`src/rtl/mips_cpu_pkg.sv`:
```
// Shared types and constants for the multiply/divide unit.
// Holds the operation encoding, the FSM state type and the iteration count.
package mips_cpu_pkg;

  typedef enum logic [1:0] {
    OP_MULT  = 2'd0,
    OP_MULTU = 2'd1,
    OP_DIV   = 2'd2,
    OP_DIVU  = 2'd3
  } muldiv_op_t;

  typedef enum logic [1:0] {
    IDLE = 2'd0,
    RUN  = 2'd1,
    FIX  = 2'd2
  } muldiv_state_t;

  localparam int MULDIV_ITERS = 32;

endpackage

```
`src/rtl/mips_cpu_div_step.sv`:
```
// One combinational restoring-division step: shift in the next dividend bit,
// trial-subtract the divisor. Ports: rem, divisor, dbit -> rem_next, qbit.
module mips_cpu_div_step (
  input  logic [31:0] rem,
  input  logic [31:0] divisor,
  input  logic        dbit,
  output logic [31:0] rem_next,
  output logic        qbit
);

  logic [32:0] shifted;
  logic [31:0] diff;

  assign shifted  = {rem, dbit};
  assign qbit     = (shifted >= {1'b0, divisor});
  // When the subtraction is taken the true difference fits in 32 bits.
  assign diff     = shifted[31:0] - divisor;
  assign rem_next = qbit ? diff : shifted[31:0];

endmodule

```
`src/rtl/mips_cpu_muldiv.sv`:
```
// Iterative MULT/MULTU/DIV/DIVU unit owning HI/LO, plus MTHI/MTLO writes.
// Ports: clk, rst_n, start/op/data_1/data_2, mthi/mtlo/wdata -> busy, done, hi, lo.
// Optional macro MIPS_CPU_MULDIV_FAST_MULT_EN: single-cycle multiplies.
module mips_cpu_muldiv
  import mips_cpu_pkg::*;
(
  input  logic        clk,
  input  logic        rst_n,
  input  logic        start,
  input  logic [1:0]  op,
  input  logic [31:0] data_1,
  input  logic [31:0] data_2,
  input  logic        mthi,
  input  logic        mtlo,
  input  logic [31:0] wdata,
  output logic        busy,
  output logic        done,
  output logic [31:0] hi,
  output logic [31:0] lo
);

  muldiv_state_t state, state_n;
  muldiv_op_t    opc;

  logic [4:0]  cnt;
  logic [31:0] opa;
  logic [63:0] prod;
  logic [63:0] prod_next;
  logic        is_div;
  logic        neg_q;
  logic        neg_r;

  logic        sgn;
  logic        div_in;
  logic        dz;
  logic [31:0] x1;
  logic [31:0] x2;
  logic [32:0] mul_sum;
  logic [31:0] rem_next;
  logic        qbit;

  logic        launch;
  logic        fast;
  logic        fix;
  logic        fast_go;

  assign opc    = muldiv_op_t'(op);
  assign sgn    = (opc == OP_MULT) || (opc == OP_DIV);
  assign div_in = (opc == OP_DIV) || (opc == OP_DIVU);
  assign dz     = div_in && (data_2 == 32'd0);

  // Zero divisor keeps raw operands and no sign flags: the restoring
  // loop then yields quotient all-ones and remainder equal to data_1.
  assign x1 = (sgn && data_1[31] && !dz) ? -data_1 : data_1;
  assign x2 = (sgn && data_2[31] && !dz) ? -data_2 : data_2;

`ifdef MIPS_CPU_MULDIV_FAST_MULT_EN
  logic [63:0] ext1;
  logic [63:0] ext2;
  logic [63:0] fast_prod;
  assign ext1      = {{32{sgn & data_1[31]}}, data_1};
  assign ext2      = {{32{sgn & data_2[31]}}, data_2};
  assign fast_prod = ext1 * ext2;
  assign fast_go   = start && !div_in;
`else
  assign fast_go   = 1'b0;
`endif

  assign mul_sum = {1'b0, prod[63:32]}
                 + (prod[0] ? {1'b0, opa} : 33'd0);

  mips_cpu_div_step u_step (
    .rem      (prod[63:32]),
    .divisor  (opa),
    .dbit     (prod[31]),
    .rem_next (rem_next),
    .qbit     (qbit)
  );

  // Multiply shifts the product right; divide shifts quotient bits in
  // from the bottom while the remainder occupies the upper half.
  assign prod_next = is_div ? {rem_next, prod[30:0], qbit}
                            : {mul_sum, prod[31:1]};

  assign busy = (state != IDLE);

  always_ff @(posedge clk) begin
    if (!rst_n) state <= IDLE;
    else        state <= state_n;
  end

  always_comb begin
    state_n = state;
    launch  = 1'b0;
    fast    = 1'b0;
    fix     = 1'b0;
    unique case (state)
      IDLE: begin
        if (start) begin
          if (fast_go) begin
            fast = 1'b1;
          end else begin
            launch  = 1'b1;
            state_n = RUN;
          end
        end
      end
      RUN: begin
        if (cnt == 5'(MULDIV_ITERS - 1)) state_n = FIX;
      end
      FIX: begin
        fix     = 1'b1;
        state_n = IDLE;
      end
      default: state_n = IDLE;
    endcase
  end

  always_ff @(posedge clk) begin
    if (!rst_n) begin
      hi     <= '0;
      lo     <= '0;
      done   <= 1'b0;
      cnt    <= '0;
      opa    <= '0;
      prod   <= '0;
      is_div <= 1'b0;
      neg_q  <= 1'b0;
      neg_r  <= 1'b0;
    end else begin
      done <= 1'b0;
      if (launch) begin
        prod   <= {32'd0, div_in ? x1 : x2};
        opa    <= div_in ? x2 : x1;
        is_div <= div_in;
        neg_q  <= sgn && (data_1[31] ^ data_2[31]) && !dz;
        neg_r  <= sgn && div_in && data_1[31] && !dz;
        cnt    <= '0;
      end else if (fast) begin
`ifdef MIPS_CPU_MULDIV_FAST_MULT_EN
        {hi, lo} <= fast_prod;
`endif
        done <= 1'b1;
      end else if (state == IDLE) begin
        if (mthi) hi <= wdata;
        if (mtlo) lo <= wdata;
      end
      if (state == RUN) begin
        prod <= prod_next;
        cnt  <= cnt + 5'd1;
      end
      if (fix) begin
        if (is_div) begin
          lo <= neg_q ? -prod[31:0]  : prod[31:0];
          hi <= neg_r ? -prod[63:32] : prod[63:32];
        end else begin
          {hi, lo} <= neg_q ? -prod : prod;
        end
        done <= 1'b1;
      end
    end
  end

endmodule

```
`config.mk`:
```
export PLATFORM = ihp-sg13g2
export DESIGN_NAME = mips_cpu_muldiv
export DESIGN_NICKNAME = d
export VERILOG_FILES = /design/src/rtl/mips_cpu_pkg.sv /design/src/rtl/mips_cpu_div_step.sv /design/src/rtl/mips_cpu_muldiv.sv
export SDC_FILE = /design/constraint.sdc
export NUM_CORES = 1
export LEC_CHECK = 0
export ABC_CLOCK_PERIOD_IN_PS = 3030
export BUFFER_PORTS_ARGS = -buffer_cell sg13g2_buf_2
export CORE_MARGIN = 24
export CORE_UTILIZATION = 50
export CTS_CLUSTER_DIAMETER = 30
export CTS_CLUSTER_SIZE = 8
export DETAILED_ROUTE_END_ITERATION = 7
export PLACE_DENSITY = 0.68
export RECOVER_POWER = 50
export REMOVE_ABC_BUFFERS = 1
export SKIP_LAST_GASP = 1
export SLEW_MARGIN = 15
export SYNTH_ARGS = -nofsm -noshare
export SYNTH_HDL_FRONTEND = slang
export SYNTH_SLANG_ARGS = --single-unit
```
`constraint.sdc`:
```
create_clock -name clk -period 3.03 [get_ports clk]
set_input_delay 0.1515 -clock clk [delete_from_list [all_inputs] [get_ports clk]]
set_output_delay 0.1515 -clock clk [all_outputs]
set_load 0.01 [all_outputs]
```
# After elaboration in Yosys (flattened, before gate mapping)

Cells that the tools add are included.

Register bits: 171
Word-level logic and storage cells: 83

Add/subtract/negate cells: 8
Magnitude comparators: 1
Equality and inequality tests: 8
Muxes and demuxes: 31
Bitwise logic cells: 1
Reduce and logical (&&, ||, !) cells: 24

Operator list:

| operator              | count |
|---|---|
| $mux W32              | 18 |
| $mux W64              | 4 |
| $neg A32 Y32          | 4 |
| $neg A64 Y64          | 1 |
| $add A32 B32 Y33      | 1 |
| $ge A33 B32 Y1        | 1 |
| $logic_not A32 Y1     | 1 |
| $sub A32 B32 Y32      | 1 |
| $logic_and A1 B1 Y1   | 10 |
| $mux W5               | 2 |
| $reduce_bool A2 Y1    | 5 |
| $eq A2 B2 Y1 const B  | 3 |
| $reduce_and A3 Y1     | 2 |
| $add A5 B1 Y5 const B | 1 |
| $eq A5 B5 Y1 const B  | 1 |
| $logic_not A2 Y1      | 2 |
| $mux W1               | 4 |
| $mux W2               | 2 |
| $ne A2 B2 Y1 const B  | 2 |
| $pmux W2 S2           | 1 |
| $eq A2 B1 Y1 const B  | 1 |
| $logic_or A1 B1 Y1    | 2 |
| $ne A2 B1 Y1 const B  | 1 |
| $reduce_and A2 Y1     | 1 |
| other kinds (2)       | 2 |

# Logic depth before layout (Yosys ltp)

Gate-level depths: netlist (run 1).

Word-level depth: 9
Mapped depth: 22

# By module

A second synthesis (run 1) with hierarchy kept.

Cells, all modules: 2,633
Area total of the unflattened synthesis: 32,055.7 um2

By module, submodules not included:

| module            | times used | cells each | area each (um2) | seq. area each (um2) |
|---|---|---|---|---|
| mips_cpu_muldiv   | 1          | 2,192      | 27,322.0        | 8,377.1 |
| mips_cpu_div_step | 1          | 441        | 4,733.7         | 0.0 |

# Least setup slack after synthesis (run 1)

OpenSTA, ideal clock, no wires.

Path kind: flip-flop to flip-flop
Start: register prod[0]
End: register hi[21]
Arrival time: 2.430 ns
Path slack: 0.475 ns
Cell stages (with the launch flop): 23
Clock period less this slack: 2.555 ns
Cells stage by stage: dfrbpq_1 > buf_8 > or4_1 > buf_4 > nor4_2 > nand4_1 > buf_2 > nor4_2 > nand4_1 > buf_4 > or4_1 > buf_4 > or2_1 > buf_4 > nor4_2 > nor2b_2 > buf_8 > a21oi_2 > o21ai_1 > xnor2_1 > o21ai_1 > nor2_1 > nor3_2

Longest elaborated chain between the ends: 4

Ends and longest elaborated chain:

| item                     | RTL line               | source |
|---|---|---|
| start: declaration       | mips_cpu_muldiv.sv:27  | `logic [63:0] prod;` |
| start signal: assignment | mips_cpu_muldiv.sv:133 | `prod <= {32'd0, div_in ? x1 : x2};` |
| start signal: assignment | mips_cpu_muldiv.sv:149 | `prod <= prod_next;` |
| $neg A64 Y64             | mips_cpu_muldiv.sv:157 | `{hi, lo} <= neg_q ? -prod : prod;` |
| $mux W64                 | mips_cpu_muldiv.sv:157 |  |
| $mux W32                 | mips_cpu_muldiv.sv:153 | `if (is_div) begin` |
| $mux W32                 | mips_cpu_muldiv.sv:152 | `if (fix) begin` |
| end signal: assignment   | mips_cpu_muldiv.sv:145 | `if (mthi) hi <= wdata;` |
| end signal: assignment   | mips_cpu_muldiv.sv:155 | `hi <= neg_r ? -prod[63:32] : prod[63:32];` |
| end signal: assignment   | mips_cpu_muldiv.sv:157 |  |
| end: declaration         | mips_cpu_muldiv.sv:18  | `output logic [31:0] hi,` |

No other way between the ends.
A chain may end at the register's enable or synchronous reset.

# Worst setup path in the final report (run 1)

Start: input port data_2[0]
End: register opa[7]

Longest elaborated chain between the ends: 6
Elaborated cells on any way between the ends: 9

Ends and longest elaborated chain:

| item                                                 | RTL line               | source |
|---|---|---|
| start: declaration                                   | mips_cpu_muldiv.sv:12  | `input logic [31:0] data_2,` |
| branches (longest 5 deep; another with $neg A32 Y32) | --                     |  |
| $mux W32 (*)                                         | mips_cpu_muldiv.sv:134 | `opa <= div_in ? x2 : x1;` |
| end signal: assignment                               | mips_cpu_muldiv.sv:134 |  |
| end: declaration                                     | mips_cpu_muldiv.sv:26  | `logic [31:0] opa;` |

Mark *: on every way between the ends.

==> metrics.csv, run 1 <==
metric;value;unit
status;complete, but fails checks;
failing checks;fanout limit;
setup ws final;0.172;ns
Seq cells post-synth;171;
Tot GR Track Use;12.2;%
Mean Syn Cell Area;12.4;µm²
Hold WC Path Type;input port to register;
final slew viol count;0;
utilization after layout;57.9;%
largest net degree at the start of global routing;17;
Cell variety after synth;36;
compound-gate portion of the synthesized area;23.0;%
initial antenna violation count;0;
later-pin clock latency in the skew report;0.38;ns
CP endpoint kind;register;
vias in the first global route;17231;
drt first pass iters;5;
num tapcells;0;
Worst EP arrival;3.10;ns
Routed Antenna Nets;0;
ant diodes;0;
DP HPWL;66600;µm
WL Metal4;6150;µm
layout cell share with drive strength beyond 1;7.10;%
Synth Instances;2372;
global route overflow;0;
pre-CTS setup slack;-0.000226;ns
mux cell area share after synthesis;0.370;%
num ports;169;
CP Cell Sequence;buf_2 > or4_1 > nor3_2 > and4_1 > nand4_1 > buf_1 > nand3b_1 > or4_1 > nor4_1 > a21oi_2 > and2_1 > buf_2 > and2_1 > xnor2_1 > o21ai_1 > nand2_1 > a21oi_1;
area grow syn2layout;13.6;%
core area;57700;µm²
share of the cycle needed by the critical path after routing;94.3;%
CP startpoint;data_2[0];
Worst-Margin Slew;0.490;ns
Reg clk slew, reported paths;0.03;ns
fmax;350;MHz
Final Skew;0.0126;ns
Die H;291;µm
Final Hold Viols;0;
highest cell delay on the worst timing path;0.36;ns
yosys warns;1;
root buffer cell;buf_8;
number of setup violations in the final report;0;
Min Clock Period, post-route;2.86;ns
max-fanout violation count;1;
launch point of the worst reg-to-reg path;prod[0];
max_cap viols;0;
crit-path max FO;8;
hold path start;wdata[14];
startpoint types;input port;
CTS sink count;171;
DRC Markers;0;
Metal2 WL;40100;µm
first-pass GRT wire length;121000;µm
routed vias;18135;
Worst VDD drop;6.05;mV
initial core utilization;50.9;%
Inserted Clock Buffers;49;
die footprint;84400;µm²
leakage;1650;nW
# nets final;2855;
post-DR vias/cell;6.57;
die width;291;µm
type of the worst setup path;input port to register;
Metal3 routed WL;34700;µm
delay-heaviest family, CP;simple AND/OR/NAND/NOR gates;
# rows;63;
CP required;3.27;ns
post-synthesis simple-gate area fraction;26.3;%
GPL Wtd Cong;0.563;
number of I/O port buffers;168;
H-tree levels;5;
1st-iter DRT viols;1402;
relative slew slack;80.5;%
Wirelength per Cell;29.4;µm
Post-Syn Area;29400;µm²
clk buf depth;3;
xor/xnor share of the synthesized area;11.0;%
largest family of logic cells by synthesized area;simple AND/OR/NAND/NOR gates;
PwrDens;209;nW/µm²
Final Cell Area;33400;µm²
crit path buf inv count;3;
final wirelength;81100;µm
register area share after synthesis;28.5;%
CTS tree;built;
dpl cell area;31600;µm²
crit path max-delay cell type;nor4_1;
## layout by cell type (no fill, tap or decap), drive strengths merged
master	instances
and2	55
nand3b	9
o21ai	279
nand2b	58
nor2	251
and4	2
xnor2	180
nand2	222
or4	13
mux2	6
tiehi	171
a21o	32
nor3	74
nor2b	49
inv	108
a21oi	193
and3	12
xor2	42
buf	500
dlygate4sd3	18
a22oi	77
a221oi	84
or2	32
nor4	29
dfrbpq	171
or3	6
nand4	24
nand3	64
## stage by stage
stage	hold slack [ns]	instances	power, mW	setup TNS [ns]
after floorplan	0.237	2232	4.05	-3.67
after global placement	0.277	2678	4.52	0
after detailed placement	0.281	2678	4.54	-0.000226
after CTS	0.00224	2756	6.95	0
after global routing	0.00826	2761	7.21	-0.0555
final	0.0318	2761	6.97	0
## power breakdown
group / total (mW) / internal, mW / switching (mW)
clock network: 2.40 / 1.58 / 0.825
registers: 3.32 / 3.22 / 0.101
logic: 1.24 / 0.465 / 0.773
total: 6.97 / 5.27 / 1.70
## registers in the layout, summed over array words and instances, names as in the netlist
register / cells
is_div: 1
opa: 32
cnt: 5
done: 1
lo: 32
hi: 32
prod: 64
neg_r: 1
neg_q: 1
state: 2
## worst min-delay path, cell delays in order
cell and delay [ns]:
buf_2 0.05, nor2_1 0.04, a221oi_1 0.09
## what timing repair did
action                     4_1_cts  5_1_grt
setup buffers                    0        5
hold endpoints to repair        18        0
setup endpoints to repair        0       26
hold buffers                    18        0
resized for setup                0        2
## cell usage after synthesis
cell	count	area [µm²]
a22oi_1	77	835
nand2b_2	1	14.5
or2_1	32	290
nand2_1	222	1610
nand2b_1	57	517
nor2_1	250	1810
nand3b_1	9	114
tiehi	1	7.26
or3_1	6	76.2
nor2b_2	2	25.4
nor3_2	5	81.6
nand3_1	64	581
nor4_2	9	196
buf_4	21	305
xnor2_1	180	2610
a221oi_1	84	1220
o21ai_1	279	2530
and4_1	2	29.0
buf_2	50	454
buf_1	229	1660
xor2_1	42	610
nor4_1	20	218
buf_8	10	236
a21oi_2	5	72.6
and2_1	55	499
nor2b_1	47	426
and3_1	12	152
nor2_2	1	10.9
dfrbpq_1	171	8380
nor3_1	69	626
a21oi_1	188	1710
nand4_1	24	261
or4_1	13	189
mux2_1	6	109
a21o_1	32	406
inv_1	97	528
## path summary, 6_finish.rpt
check             end  slack (ns)  depth (start not counted)
min            hi[14]        0.03                          3
max            opa[7]        0.17                         17
max reg2reg  prod[63]        0.18                         20
min reg2reg     hi[1]        0.29                          2
## cells by family (layout without fill, tap and decap cells)
| kind of cell | Yosys count | in the layout |
|---|---|---|
| buffers and inverters | 407 | 626 |
| multiplexers | 6 | 6 |
| AO/OA/AOI/OAI | 665 | 665 |
| XOR/XNOR | 222 | 222 |
| other | 1 | 171 |
| AND/OR/NAND/NOR | 900 | 900 |
| flip-flops | 171 | 171 |
## metal layers
metal   global-route usage, %  part of all wire, %  vias up
Metal2                   30.8                   49     8446
Metal4                  0.537                  7.6       12
Metal1                      -                    -     8766
Metal5                      0                 0.11        -
Metal3                   18.8                   43      911
## layout make-up
type / count / area, µm²
Timing Repair Buffer: 469 / 3860
Tie cell: 171 / 1240
Clock buffer: 49 / 1500
Sequential cell: 171 / 8380
Inverter: 97 / 528
Clock inverter: 11 / 59.9
Fill cell: 3386 / 24300
Multi-Input combinational cell: 1793 / 17800
Power figures use the tool's default switching activity.
==> run 2: changes to the inputs <==
- ABC_CLOCK_PERIOD_IN_PS: 3030 -> unset
- GPL_TIMING_DRIVEN: unset -> 0
==> metrics.csv, run 2 (synthesis gave the netlist of run 1 again) <==
metric;value;unit;change
status;complete, but fails checks;;unchanged
failing checks;fanout limit;;unchanged
number of setup violations in the final report;0;;unchanged
most flop-heavy register;prod;;unchanged
num tapcells;0;;unchanged
CTS tree;built;;unchanged
fmax;342;MHz;was 350 MHz
busiest layer in global routing;Metal2;;unchanged
Pwr Total;7.06;mW;was 6.97 mW
CP startpoint;prod[0];;was data_2[0]
GPL Wtd Cong;0.556;;was 0.563
number of I/O port buffers;168;;unchanged
PwrDens;206;nW/µm²;was 209 nW/µm²
Non-Filler Instances;2833;;was 2761
Worst EP arrival;3.19;ns;was 3.10 ns
final wirelength;87700;µm;was 81100 µm
vias in the first global route;17187;;was 17231
leakage;1610;nW;was 1650 nW
Worst VDD drop;5.51;mV;was 6.05 mV
CP required;3.30;ns;was 3.27 ns
first-pass GRT wire length;128000;µm;was 121000 µm
Metal2 Use GR;32.7;%;was 30.8%
FF-to-FF End;prod[60];;was prod[63]
# nets final;2927;;was 2855
share of the cycle needed by the critical path after routing;96.4;%;was 94.3%
Reg clk slew, reported paths;0.03;ns;about the same
Die H;291;µm;unchanged
later-pin clock latency in the skew report;0.38;ns;about the same
routed vias;18753;;was 18135
Worst setup endpoint;prod[60];;was opa[7]
Inserted Clock Buffers;49;;unchanged
max reg flops;64;;unchanged
most common cell after layout, fill and taps aside;buf_1;;unchanged
global route overflow;0;;unchanged
num ports;169;;unchanged
max_cap viols;0;;unchanged
utilization after layout;59.5;%;was 57.9%
crit-path max FO;8;;unchanged
DRC Markers;0;;unchanged
Tot GR Track Use;13.1;%;was 12.2%
commonest cells after routing, fill and taps aside;366 x buf_1, 279 x o21ai_1, 249 x nor2_1, 220 x nand2_1, 187 x a21oi_1;;was 327 x buf_1, 279 x o21ai_1, 250 x nor2_1, 222 x nand2_1, 188 x a21oi_1
Final Skew;0.0121;ns;was 0.0126 ns
area grow syn2layout;16.8;%;was 13.6%
startpoint types;register;;was input port
largest net degree at the start of global routing;17;;unchanged
type of the worst setup path;register to register;;was input port to register
post-DR vias/cell;6.62;;was 6.57
die footprint;84400;µm²;unchanged
root buffer cell;buf_8;;unchanged
initial antenna violation count;0;;unchanged
cells on worst reg2reg path;20;;unchanged
die width;291;µm;unchanged
Hold WC Path Type;input port to register;;unchanged
Final Hold Viols;0;;unchanged
pre-CTS setup slack;-0.959;ns;was -0.000226 ns
final slew viol count;0;;unchanged
flop-to-flop setup slack;0.11;ns;was 0.18 ns
CP endpoint kind;register;;unchanged
H-tree levels;5;;unchanged
relative slew slack;81.2;%;was 80.5%
Worst-Margin Slew;0.470;ns;was 0.490 ns
DP HPWL;70000;µm;was 66600 µm
ant diodes;0;;unchanged
Min Clock Period, post-route;2.92;ns;was 2.86 ns
layout cell share with drive strength beyond 1;8.65;%;was 7.10%
CTS sink count;171;;unchanged
Metal4 GRT Util;0.845;%;was 0.537%
RSZ-0062 raised after global routing;true;;
Metal3 Use GR;20.2;%;was 18.8%
hold path start;wdata[2];;was wdata[14]
# rows;63;;unchanged
max-fanout violation count;1;;unchanged
initial core utilization;50.9;%;unchanged
setup ws final;0.109;ns;was 0.172 ns
Wirelength per Cell;31.0;µm;was 29.4 µm
drt first pass iters;6;;was 5
clk buf depth;3;;unchanged
Cells after DPL;2678;;unchanged
core area;57700;µm²;unchanged
1st-iter DRT viols;1598;;was 1402
Routed Antenna Nets;0;;unchanged
launch point of the worst reg-to-reg path;prod[0];;unchanged
run 2: per-stage QoR:
| step | hold WS, ns | TNS [ns] | instance area [µm²] |
|---|---|---|---|
| 2_1_floorplan | 0.237 | -3.67 | 28000 |
| 6_report | 0.0352 | 0 | 34400 |
| 4_1_cts | 0.00194 | 0 | 33900 |
| 3_3_place_gp | 0.278 | -110.52 | 29500 |
| 5_1_grt | 0.0196 | -0.289 | 34400 |
| 3_5_place_dp | 0.281 | -42.08 | 31500 |
run 2: where the power goes:
part           internal (mW)  switching [mW]
logic                  0.507           0.820
clock network           1.58           0.841
registers               3.22          0.0883
run 2: timing repair:
| item | 4_1_cts | 5_1_grt |
|---|---|---|
| resized for setup | 41 | 51 |
| setup buffers | 49 | 34 |
| endpoints found under the setup margin | 65 | 61 |
| pin swaps | 29 | 32 |
| endpoints found under the hold margin | 20 | 0 |
| cloned | 0 | 0 |
| hold buffers | 20 | 0 |
run 2: worst min path at each step:
stage	end	slack, ns	cells after the start
floorplan	prod[4]	0.24	2
global placement	lo[29]	0.28	2
detailed placement	lo[29]	0.28	2
CTS	neg_q	0.002	4
global route	hi[14]	0.02	3
finish	hi[2]	0.04	3
run 2: critical path, stage by stage (launching register included):
cell	delay, ns
dfrbpq_2	0.21
buf_8	0.09
buf_4	0.11
buf_4	0.12
buf_4	0.12
and2_1	0.14
xnor2_1	0.13
nor4_2	0.24
nand2_1	0.09
a21oi_1	0.16
a221oi_1	0.12
buf_2	0.12
a21o_1	0.14
a221oi_1	0.14
nand3b_1	0.13
a21o_1	0.17
a21o_1	0.13
a221oi_1	0.08
a21oi_1	0.14
nor3_1	0.06
or4_1	0.18
run 2: cell type report:
cell class	count	area, µm²
tie cells	171	1240
flip-flops and latches	171	8390
multi-input cells	1793	17900
clock inverters	11	59.9
inverters	97	541
repair buffers	541	4720
clock buffers	49	1500
fillers	3334	23400
run 2: layer usage:
layer / vias up / wire [µm]
Metal5: - / 129
Metal1: 8911 / -
Metal3: 1106 / 37900
Metal2: 8716 / 41500
Metal4: 20 / 8200
==> run 3: changes to the inputs <==
- CORE_UTILIZATION: 50 -> 55
- CTS_CLUSTER_SIZE: 8 -> unset
- PLACE_DENSITY: 0.68 -> 0.79
==> metrics.csv, run 3 (synthesis gave the netlist of run 1 again) <==
metric;value;unit;change
startpoint types;register;;unchanged
worst hold slack;0.0238;ns;was 0.0352 ns
CP endpoint kind;register;;unchanged
GPL Wtd Cong;0.558;;was 0.556
relative slew slack;80.6;%;was 81.2%
fmax;341;MHz;was 342 MHz
crit-path most repeated cell;a221oi_1;;
root buffer cell;buf_8;;unchanged
highest cell delay on the worst timing path;0.20;ns;was 0.24 ns
die footprint;78000;µm²;was 84400 µm²
Final Hold Viols;0;;unchanged
global route overflow;0;;unchanged
first-pass GRT wire length;128000;µm;about the same
routed vias;19162;;was 18753
Worst EP arrival;3.19;ns;about the same
crit-path max FO;8;;unchanged
leakage;1320;nW;was 1610 nW
1st-iter DRT viols;1778;;was 1598
drt first pass iters;5;;was 6
vias in the first global route;17659;;was 17187
CP Cell Sequence;buf_8 > buf_8 > buf_4 > buf_8 > inv_8 > buf_16 > a221oi_1 > and4_1 > a221oi_1 > o21ai_1 > buf_2 > a221oi_1 > buf_2 > a21o_1 > a221oi_1 > nand3b_1 > a21o_2 > a21o_1 > a221oi_1 > a21oi_2 > and3_1 > or4_1;;was buf_8 > buf_4 > buf_4 > buf_4 > and2_1 > xnor2_1 > nor4_2 > nand2_1 > a21oi_1 > a221oi_1 > buf_2 > a21o_1 > a221oi_1 > nand3b_1 > a21o_1 > a21o_1 > a221oi_1 > a21oi_1 > nor3_1 > or4_1
largest net degree at the start of global routing;17;;unchanged
CP required;3.29;ns;was 3.30 ns
num ports;169;;unchanged
max-fanout violation count;1;;unchanged
layout cell share with drive strength beyond 1;8.68;%;was 8.65%
core area;52400;µm²;was 57700 µm²
PwrDens;208;nW/µm²;was 206 nW/µm²
Pwr Total;7.06;mW;about the same
failing checks;fanout limit;;unchanged
status;complete, but fails checks;;unchanged
post-DR vias/cell;6.85;;was 6.62
num tapcells;0;;unchanged
delay-heaviest family, CP;compound AO/OA/AOI/OAI gates;;unchanged
FF+latch area;8390;µm²;about the same
H-tree levels;5;;unchanged
number of setup violations in the final report;0;;unchanged
most common cell after layout, fill and taps aside;buf_1;;unchanged
type of the worst setup path;register to register;;unchanged
Metal2 WL;38900;µm;was 41500 µm
crit path max-delay cell type;dfrbpq_2;;was nor4_2
max_cap viols;0;;unchanged
Routed Antenna Nets;0;;unchanged
Final Skew;0.00837;ns;was 0.0121 ns
Worst-Margin Slew;0.486;ns;was 0.470 ns
DRC Markers;0;;unchanged
CTS sink count;171;;unchanged
Min Clock Period, post-route;2.93;ns;was 2.92 ns
Wirelength per Cell;31.1;µm;was 31.0 µm
worst hold stages;3;;unchanged
Metal3 routed WL;37300;µm;was 37900 µm
ant diodes;0;;unchanged
Inserted Clock Buffers;49;;unchanged
commonest cells after routing, fill and taps aside;344 x buf_1, 279 x o21ai_1, 249 x nor2_1, 220 x nand2_1, 185 x a21oi_1;;was 366 x buf_1, 279 x o21ai_1, 249 x nor2_1, 220 x nand2_1, 187 x a21oi_1
cells on worst reg2reg path;22;;was 20
Hold WC Path Type;input port to register;;unchanged
Worst VDD drop;4.36;mV;was 5.51 mV
Tot GR Track Use;14.2;%;was 13.1%
number of I/O port buffers;168;;unchanged
Die H;279;µm;was 291 µm
Reg clk slew, reported paths;0.03;ns;about the same
most flop-heavy register;prod;;unchanged
initial antenna violation count;0;;unchanged
final wirelength;87100;µm;was 87700 µm
share of the cycle needed by the critical path after routing;96.7;%;was 96.4%
WL Metal4;10600;µm;was 8200 µm
Crit path depth;22;;was 20
later-pin clock latency in the skew report;0.38;ns;about the same
area grow syn2layout;15.4;%;was 16.8%
CTS tree;built;;unchanged
Fillers;2789;;was 3334
crit path buf inv count;8;;was 5
area of the multi-input gates;17900;µm²;about the same
max reg flops;64;;unchanged
# rows;60;;was 63
initial core utilization;56.2;%;was 50.9%
final slew viol count;0;;unchanged
clk buf depth;3;;unchanged
die width;279;µm;was 291 µm
DP HPWL;69200;µm;was 70000 µm
# nets final;2892;;was 2927
==> run 3: final timing paths <==
check,startpoint,to,slack (ns)
max,prod[0],prod[60],0.10
min,wdata[14],hi[14],0.02
max reg2reg,prod[0],prod[60],0.10
min reg2reg,lo[27],lo[27],0.29
==> run 3: report_power, final <==
part	internal [mW]	switching, mW
logic	0.490	0.823
registers	3.22	0.0886
clock network	1.58	0.858
==> run 3: cell type report <==
| type | instances | share of cell area [%] |
|---|---|---|
| multi-input combinational | 1793 | 52.8 |
| tie | 171 | 3.66 |
| inverter | 97 | 1.59 |
| clock inverter | 11 | 0.176 |
| sequential | 171 | 24.7 |
| timing repair buffer | 506 | 12.7 |
| clock buffer | 49 | 4.43 |
==> run 3: worst min-delay path, cell delays in order <==
cell and delay, ns:
buf_2 0.05, nor2_1 0.05, a221oi_1 0.09
==> run 3: routing by layer <==
layer	share of wire, %	vias to the layer above	track usage, %
Metal1	-	8848	-
Metal2	45	8825	34.5
Metal3	43	1444	21.9
Metal5	0.45	-	0.0532
Metal4	12	45	1.76
==> run 3: what timing repair did <==
item,4_1_cts,5_1_grt
hold buffers,13,0
endpoints found under the hold margin,13,0
resized for setup,33,58
pin swaps,20,40
setup endpoints to repair,65,71
setup buffers,24,34
==> run 3: stage by stage <==
step	utilization (%)	setup WS [ns]	instance area [µm²]	instances	TNS, ns
2_1_floorplan	-	-0.523	28000	2232	-3.67
3_3_place_gp	56.4	-1.94	29500	2400	-102.06
3_5_place_dp	60.2	-0.963	31500	2675	-38.24
4_1_cts	64.0	-0.0144	33500	2769	-0.0144
5_1_grt	64.8	-0.0435	33900	2798	-0.295
6_report	64.8	0.100	33900	2798	0
